### config.mk
export PLATFORM = ihp-sg13g2
export DESIGN_NAME = register_write_queue_flat
export DESIGN_NICKNAME = d
export VERILOG_FILES = /design/src/rtl/register_write_queue_if.sv /design/src/rtl/register_write_queue.sv /design/src/flat_wrapper.sv
export SDC_FILE = /design/constraint.sdc
export NUM_CORES = 1
export LEC_CHECK = 0
export BUFFER_PORTS_ARGS = -buffer_cell sg13g2_buf_2
export CAP_MARGIN = 40
export CORE_AREA = 18 18 248 251
export DETAILED_ROUTE_END_ITERATION = 7
export DIE_AREA = 0 0 266 269
export PLACE_DENSITY_LB_ADDON = 0.12
export SETUP_SLACK_MARGIN = 0.5
export SLEW_MARGIN = 20
export SYNTH_ARGS = -nofsm -noshare
export SYNTH_HDL_FRONTEND = slang
export SYNTH_SLANG_ARGS = --single-unit
### constraint.sdc
create_clock -name clock -period 2.1 [get_ports clock]
set_clock_uncertainty 0.05 [all_clocks]
set_input_delay 0.42 -clock clock [delete_from_list [all_inputs] [get_ports clock]]
set_output_delay 0.42 -clock clock [all_outputs]
set_load 0.03 [all_outputs]
### src/rtl/register_write_queue_if.sv
// Bundle between a result producer, the write queue and the register file write port.
// The queue side uses the slave modport; the producer/register-file side uses master.
interface register_write_queue_if #(
  parameter int DATA_WIDTH = 32,
  parameter int ADDR_WIDTH = 2,
  parameter int DEPTH      = 4
);
  logic                        result_valid;
  logic                        result_ready;
  logic [ADDR_WIDTH-1:0]       result_register;
  logic [DATA_WIDTH-1:0]       result_data;
  logic                        flush;
  logic                        write_stall;
  logic [ADDR_WIDTH-1:0]       write_register;
  logic [DATA_WIDTH-1:0]       write_data;
  logic                        write_enable;
  logic [(2**ADDR_WIDTH)-1:0]  pending;
  logic [$clog2(DEPTH):0]      occupancy;

  modport master (
    output result_valid, result_register, result_data, flush, write_stall,
    input  result_ready, write_register, write_data, write_enable, pending, occupancy
  );

  modport slave (
    input  result_valid, result_register, result_data, flush, write_stall,
    output result_ready, write_register, write_data, write_enable, pending, occupancy
  );
endinterface

### src/rtl/register_write_queue.sv
// In-order write buffer in front of the register file write port, with a per-register
// pending mask for read-after-write hazard detection.
module register_write_queue #(
  parameter int DATA_WIDTH = 32,
  parameter int ADDR_WIDTH = 2,
  parameter int DEPTH      = 4
) (
  input  logic                   clock,
  input  logic                   reset_n,
  register_write_queue_if.slave  bus
);
  localparam int PTR_W = $clog2(DEPTH);
  localparam int OCC_W = PTR_W + 1;
  localparam int NREG  = 2 ** ADDR_WIDTH;

  logic [PTR_W-1:0]      head_r;
  logic [PTR_W-1:0]      tail_r;
  logic [OCC_W-1:0]      occ_r;
  logic [DEPTH-1:0]      valid_r;
  logic [ADDR_WIDTH-1:0] reg_r  [DEPTH];
  logic [DATA_WIDTH-1:0] data_r [DEPTH];
  logic [NREG-1:0]       pending_r;

  logic                  not_empty_s;
  logic                  full_s;
  logic                  push_s;
  logic                  pop_s;
  logic [OCC_W-1:0]      occ_next_s;
  logic [DEPTH-1:0]      valid_next_s;
  logic [NREG-1:0]       pending_next_s;

  function automatic logic [NREG-1:0] reg_onehot(input logic [ADDR_WIDTH-1:0] idx);
    reg_onehot = {{(NREG-1){1'b0}}, 1'b1} << idx;
  endfunction

  // Handshake and pop qualification; ready depends only on registered occupancy.
  always_comb begin
    not_empty_s = (occ_r != {OCC_W{1'b0}});
    full_s      = (occ_r == OCC_W'(DEPTH));
    push_s      = bus.result_valid & ~full_s & ~bus.flush;
    pop_s       = not_empty_s & ~bus.write_stall & ~bus.flush;
  end

  // Next occupancy, entry-valid vector and pending mask as they will be after this edge.
  always_comb begin
    occ_next_s     = occ_r;
    valid_next_s   = valid_r;
    pending_next_s = {NREG{1'b0}};
    case ({push_s, pop_s})
      2'b10:   occ_next_s = occ_r + {{(OCC_W-1){1'b0}}, 1'b1};
      2'b01:   occ_next_s = occ_r - {{(OCC_W-1){1'b0}}, 1'b1};
      default: occ_next_s = occ_r;
    endcase
    for (int i = 0; i < DEPTH; i++) begin
      // A slot is never pushed and popped in the same cycle, so the push test may win.
      if (bus.flush) begin
        valid_next_s[i] = 1'b0;
      end else if (push_s && (tail_r == PTR_W'(i))) begin
        valid_next_s[i] = 1'b1;
      end else if (pop_s && (head_r == PTR_W'(i))) begin
        valid_next_s[i] = 1'b0;
      end else begin
        valid_next_s[i] = valid_r[i];
      end
      if (valid_next_s[i]) begin
        pending_next_s = pending_next_s | reg_onehot(
          (push_s && (tail_r == PTR_W'(i))) ? bus.result_register : reg_r[i]);
      end else begin
        pending_next_s = pending_next_s;
      end
    end
  end

  // Queue storage, pointers, occupancy and pending mask.
  always_ff @(posedge clock or negedge reset_n) begin
    if (!reset_n) begin
      head_r    <= {PTR_W{1'b0}};
      tail_r    <= {PTR_W{1'b0}};
      occ_r     <= {OCC_W{1'b0}};
      valid_r   <= {DEPTH{1'b0}};
      pending_r <= {NREG{1'b0}};
      for (int i = 0; i < DEPTH; i++) begin
        reg_r[i]  <= {ADDR_WIDTH{1'b0}};
        data_r[i] <= {DATA_WIDTH{1'b0}};
      end
    end else begin
      valid_r   <= valid_next_s;
      pending_r <= pending_next_s;
      if (bus.flush) begin
        head_r <= {PTR_W{1'b0}};
        tail_r <= {PTR_W{1'b0}};
        occ_r  <= {OCC_W{1'b0}};
      end else begin
        occ_r <= occ_next_s;
        if (push_s) begin
          reg_r[tail_r]  <= bus.result_register;
          data_r[tail_r] <= bus.result_data;
          tail_r         <= tail_r + {{(PTR_W-1){1'b0}}, 1'b1};
        end
        if (pop_s) begin
          head_r <= head_r + {{(PTR_W-1){1'b0}}, 1'b1};
        end
      end
    end
  end

  // Register file port shows the head entry only while something is queued.
  always_comb begin
    bus.result_ready   = ~full_s;
    bus.write_enable   = pop_s;
    bus.pending        = pending_r;
    bus.occupancy      = occ_r;
    if (not_empty_s) begin
      bus.write_register = reg_r[head_r];
      bus.write_data     = data_r[head_r];
    end else begin
      bus.write_register = {ADDR_WIDTH{1'b0}};
      bus.write_data     = {DATA_WIDTH{1'b0}};
    end
  end
endmodule

### src/flat_wrapper.sv
// flat-port wrapper written by rule: the top's interface ports become plain ports
module register_write_queue_flat 
#(
  parameter int DATA_WIDTH = 32,
  parameter int ADDR_WIDTH = 2,
  parameter int DEPTH      = 4
)
  (clock, reset_n, bus_result_valid, bus_result_register, bus_result_data, bus_flush, bus_write_stall, bus_result_ready, bus_write_register, bus_write_data, bus_write_enable, bus_pending, bus_occupancy);
  register_write_queue_if #(.DATA_WIDTH(DATA_WIDTH), .ADDR_WIDTH(ADDR_WIDTH), .DEPTH(DEPTH)) bus_i ();
  input  logic clock;
  input  logic reset_n;
  input wire logic [$bits(bus_i.result_valid)-1:0] bus_result_valid;
  input wire logic [$bits(bus_i.result_register)-1:0] bus_result_register;
  input wire logic [$bits(bus_i.result_data)-1:0] bus_result_data;
  input wire logic [$bits(bus_i.flush)-1:0] bus_flush;
  input wire logic [$bits(bus_i.write_stall)-1:0] bus_write_stall;
  output wire logic [$bits(bus_i.result_ready)-1:0] bus_result_ready;
  output wire logic [$bits(bus_i.write_register)-1:0] bus_write_register;
  output wire logic [$bits(bus_i.write_data)-1:0] bus_write_data;
  output wire logic [$bits(bus_i.write_enable)-1:0] bus_write_enable;
  output wire logic [$bits(bus_i.pending)-1:0] bus_pending;
  output wire logic [$bits(bus_i.occupancy)-1:0] bus_occupancy;
  assign bus_i.result_valid = bus_result_valid;
  assign bus_i.result_register = bus_result_register;
  assign bus_i.result_data = bus_result_data;
  assign bus_i.flush = bus_flush;
  assign bus_i.write_stall = bus_write_stall;
  assign bus_result_ready = bus_i.result_ready;
  assign bus_write_register = bus_i.write_register;
  assign bus_write_data = bus_i.write_data;
  assign bus_write_enable = bus_i.write_enable;
  assign bus_pending = bus_i.pending;
  assign bus_occupancy = bus_i.occupancy;
  register_write_queue #(.DATA_WIDTH(DATA_WIDTH), .ADDR_WIDTH(ADDR_WIDTH), .DEPTH(DEPTH)) u_core (.clock(clock), .reset_n(reset_n), .bus(bus_i));
endmodule
==> flow_summary_export.csv <==
group,metric,value,unit
run_status,status,"complete, but fails checks",
run_status,violations_in_the_final_reports,"fanout limit",
power_and_ir_drop,total_leakage_power,2.43,µW
cts,cts-hold-fix-buffers,0,
final_layout,fillers,3380,
grt,grt_start_max_net_pins,17,
logic_synthesis,syn_area,13100,µm²
cts,cts_max_level,5,
detailed_routing,dr.pass1.iters,4,
logic_synthesis,synthesis.instances,496,
sta,fanout_violations,1,
final_layout,drive_gt1_frac,0.293,
die,ios,82,
final_layout,layout.nets,726,
detailed_routing,detailroute.wirelength.metal4,177,µm
sta,fmaxAchievable,595,MHz
detailed_routing,post_drt_wl_per_cell,38.7,µm
logic_synthesis,yosys-top-cells-area,"sg13g2_dfrbpq_1 57%, sg13g2_mux2_1 18%, sg13g2_mux4_1 9.9%",
sta,worst_pin_slew,0.382,ns
detailed_routing,post_drt_via_cell_ratio,6.51,
die,num_rows,61,
die,initial_core_util,0.247,
logic_synthesis,syn_avg_cell_area,26.3,µm²
place,port_buffer_count,81,
logic_synthesis,synth-warning-count,1,
logic_synthesis,synthDominantCellAreaShare,0.566,
detailed_routing,drt_drc_violations_left,0,
detailed_routing,top_layer_used,"Metal4",
power_and_ir_drop,power.density_cell_area,601,nW/µm²
detailed_routing,totalWireLength,26.9,mm
setup_path,critical_path_peak_fanout,8,
hold_path,hold_class,"in -> reg",
detailed_routing,initialDrtViolationCount,76,
detailed_routing,routed-via-count,4519,
sta,report.final.setup_viol,0,
cts,cts.sink_count,151,
place,routabilityCongestion,0.476,
sta,unrepaired_setup_endpoints_after_global_routing,"yes",
final_layout,area_delta_synth_final,24.3,%
place,pre_cts_ws,0.358,ns
sta,final_min_period_over_clock_period,0.801,
cts,cts_max_path_buffers,3,
detailed_routing,drt-metal2-wl,14.4,mm
logic_synthesis,synth-main-ff-cell,"sg13g2_dfrbpq_1",
cts,cts_buffers,49,
die,die_area,71600,µm²
final_layout,mostFrequentLayoutCells,"147 x sg13g2_dfrbpq_1, 132 x sg13g2_mux2_1, 73 x sg13g2_buf_2, 63 x sg13g2_buf_8, 60 x sg13g2_buf_1",
hold_path,worstHoldPathCells,2,
setup_path,worst-setup-path-type,"reg -> out",
die,die_span_in_y,269,µm
setup_path,startpoint_type,"register",
sta,final_max_slew_viol_count,0,
cts,cts_tree,"done",
setup_path,worstRegToRegCells,7,
setup_path,worst_ep_required_time,1.63,ns
logic_synthesis,synth_cell_types,35,
die,core_area,52900,µm²
sta,setup-tns-final,0,ns
sta,post-route-worst-setup-slack,0.419,ns
die,tap_cells,0,
cts,cts.reportedPaths.clkPinSlew,0.03,ns
cts,clk_latency,0.37,ns
grt,via_count_of_the_first_global_routing_pass,5224,
die,die_w,266,µm
grt,global_routing_usage_summed_across_all_routing_layers,0.0505,
detailed_routing,antenna_violating_nets_post_route,0,
logic_synthesis,post_synth_net_total,535,
setup_path,cp.arrival,1.21,ns
grt,grt_antenna_before_repair,0,
setup_path,critPathCaptureType,"primary output",
final_layout,mostFrequentLayoutCell,"sg13g2_dfrbpq_1",
logic_synthesis,synthDominantAreaCellType,"sg13g2_dfrbpq_1",
grt,grt_overflow_total,0,
cts,clk_root_buffer_cell,"sg13g2_buf_8",
run,cap_viol_max_count,0,
sta,final-hold-violation-count,0,
place,hpwlAfterDp,19.9,mm
logic_synthesis,post_synthesis_register_bit_count,151,
sta,slew_headroom,0.848,
grt,grt_first_pass_wirelength,40.6,mm
setup_path,minimum_setup_slack_among_reg_to_reg_paths,0.62,ns
power_and_ir_drop,irDropWorstVdd,0.00836,V
sta,period_minus_slack,1.68,ns
logic_synthesis,synth_sequential_area_ratio,0.566,
final_layout,antenna_cells_inserted,0,
detailed_routing,detailroute.wirelength.metal3,12.3,mm
==> where the power goes <==
part / internal (µW) / total, µW / switching (µW)
sequential: 4900 / 5170 / 275
combinational: 872 / 1320 / 450
clock: 2270 / 3270 / 994
==> routing by layer <==
layer   track usage  vias to the layer above
Metal2        0.120                     2125
Metal4            0                        0
Metal1            -                     2352
Metal3       0.0850                       42
Metal5            0                        -
==> logic make-up after synthesis <==
| kind of cell | count (synthesis) | share of synthesized area |
|---|---|---|
| AO/OA/AOI/OAI | 25 | 0.0193 |
| XOR/XNOR | 4 | 0.00444 |
| buffers and inverters | 43 | 0.0523 |
| flip-flops | 151 | 0.566 |
| multiplexers | 166 | 0.282 |
| AND/OR/NAND/NOR | 107 | 0.0755 |
==> worst max-delay path, stage by stage, from the launching register on <==
cell,delay [ns]
sg13g2_dfrbpq_2,0.21
sg13g2_buf_2,0.10
sg13g2_buf_16,0.09
sg13g2_mux4_1,0.24
sg13g2_nor2b_1,0.08
sg13g2_buf_2,0.11
==> worst paths after layout <==
check | endpoint | startpoint
setup reg to reg | u_core.data_r[78] | u_core.bus.occupancy[1]
setup / recovery | bus_write_data[8] | u_core.head_r[0]
hold reg to reg | u_core.data_r[31] | u_core.data_r[31]
hold / removal | u_core.bus.occupancy[1] | bus_flush
min in group asynchronous | u_core.data_r[121] | reset_n
max in group asynchronous | u_core.data_r[102] | reset_n
==> synth_stat cells (2+ instances only) <==
cell type        count
sg13g2_dfrbpq_1    151
sg13g2_nor2_1       13
sg13g2_nor2_2        2
sg13g2_buf_16        2
sg13g2_and2_1        3
sg13g2_a21o_1        3
sg13g2_buf_8        11
sg13g2_nand2b_1      3
sg13g2_buf_4        17
sg13g2_nand2_1      15
sg13g2_mux2_1      132
sg13g2_buf_1         6
sg13g2_nand4_1       7
sg13g2_inv_1         5
sg13g2_a21oi_1       8
sg13g2_xor2_1        2
sg13g2_o21ai_1       8
sg13g2_nor2b_1      41
sg13g2_nor3_2        2
sg13g2_nand3_1       5
sg13g2_xnor2_1       2
sg13g2_mux4_1       34
sg13g2_nor3_1        5
sg13g2_nand3b_1      4
sg13g2_a22oi_1       5
==> timing repair <==
| item | CTS | global route |
|---|---|---|
| pin swaps | 1 | 2 |
| endpoints found under the setup margin | 47 | 79 |
| gates resized for setup | 94 | 23 |
| setup buffers | 11 | 3 |
==> registers in the layout, indices dropped and copies added, names as in the netlist <==
name / cells
u_core.bus.pending: 4
u_core.reg_r: 8
u_core.data_r: 128
u_core.valid_r: 4
u_core.head_r: 2
u_core.tail_r: 2
u_core.bus.occupancy: 3
==> cell type report <==
type / count / area (µm²) / share of cell area
flip-flops and latches: 151 / 7400 / 0.456
multi-input cells: 302 / 5090 / 0.313
repair buffers: 177 / 2160 / 0.133
clock buffers: 49 / 1500 / 0.0926
clock inverters: 9 / 49.0 / 0.00302
inverters: 6 / 34.5 / 0.00212
==> through the flow <==
step | std cells | total power (µW) | hold WS, ns | area, µm² | util
floorplan | 496 | 5990 | 0.242 | 13100 | -
global placement | 622 | 6350 | 0.258 | 13800 | 0.261
detailed placement | 622 | 6370 | 0.260 | 13800 | 0.261
CTS | 691 | 9810 | 0.161 | 16100 | 0.304
global route | 694 | 10100 | 0.140 | 16200 | 0.307
finish | 694 | 9760 | 0.185 | 16200 | 0.307
Note: power is estimated with default switching activity, not from simulation.
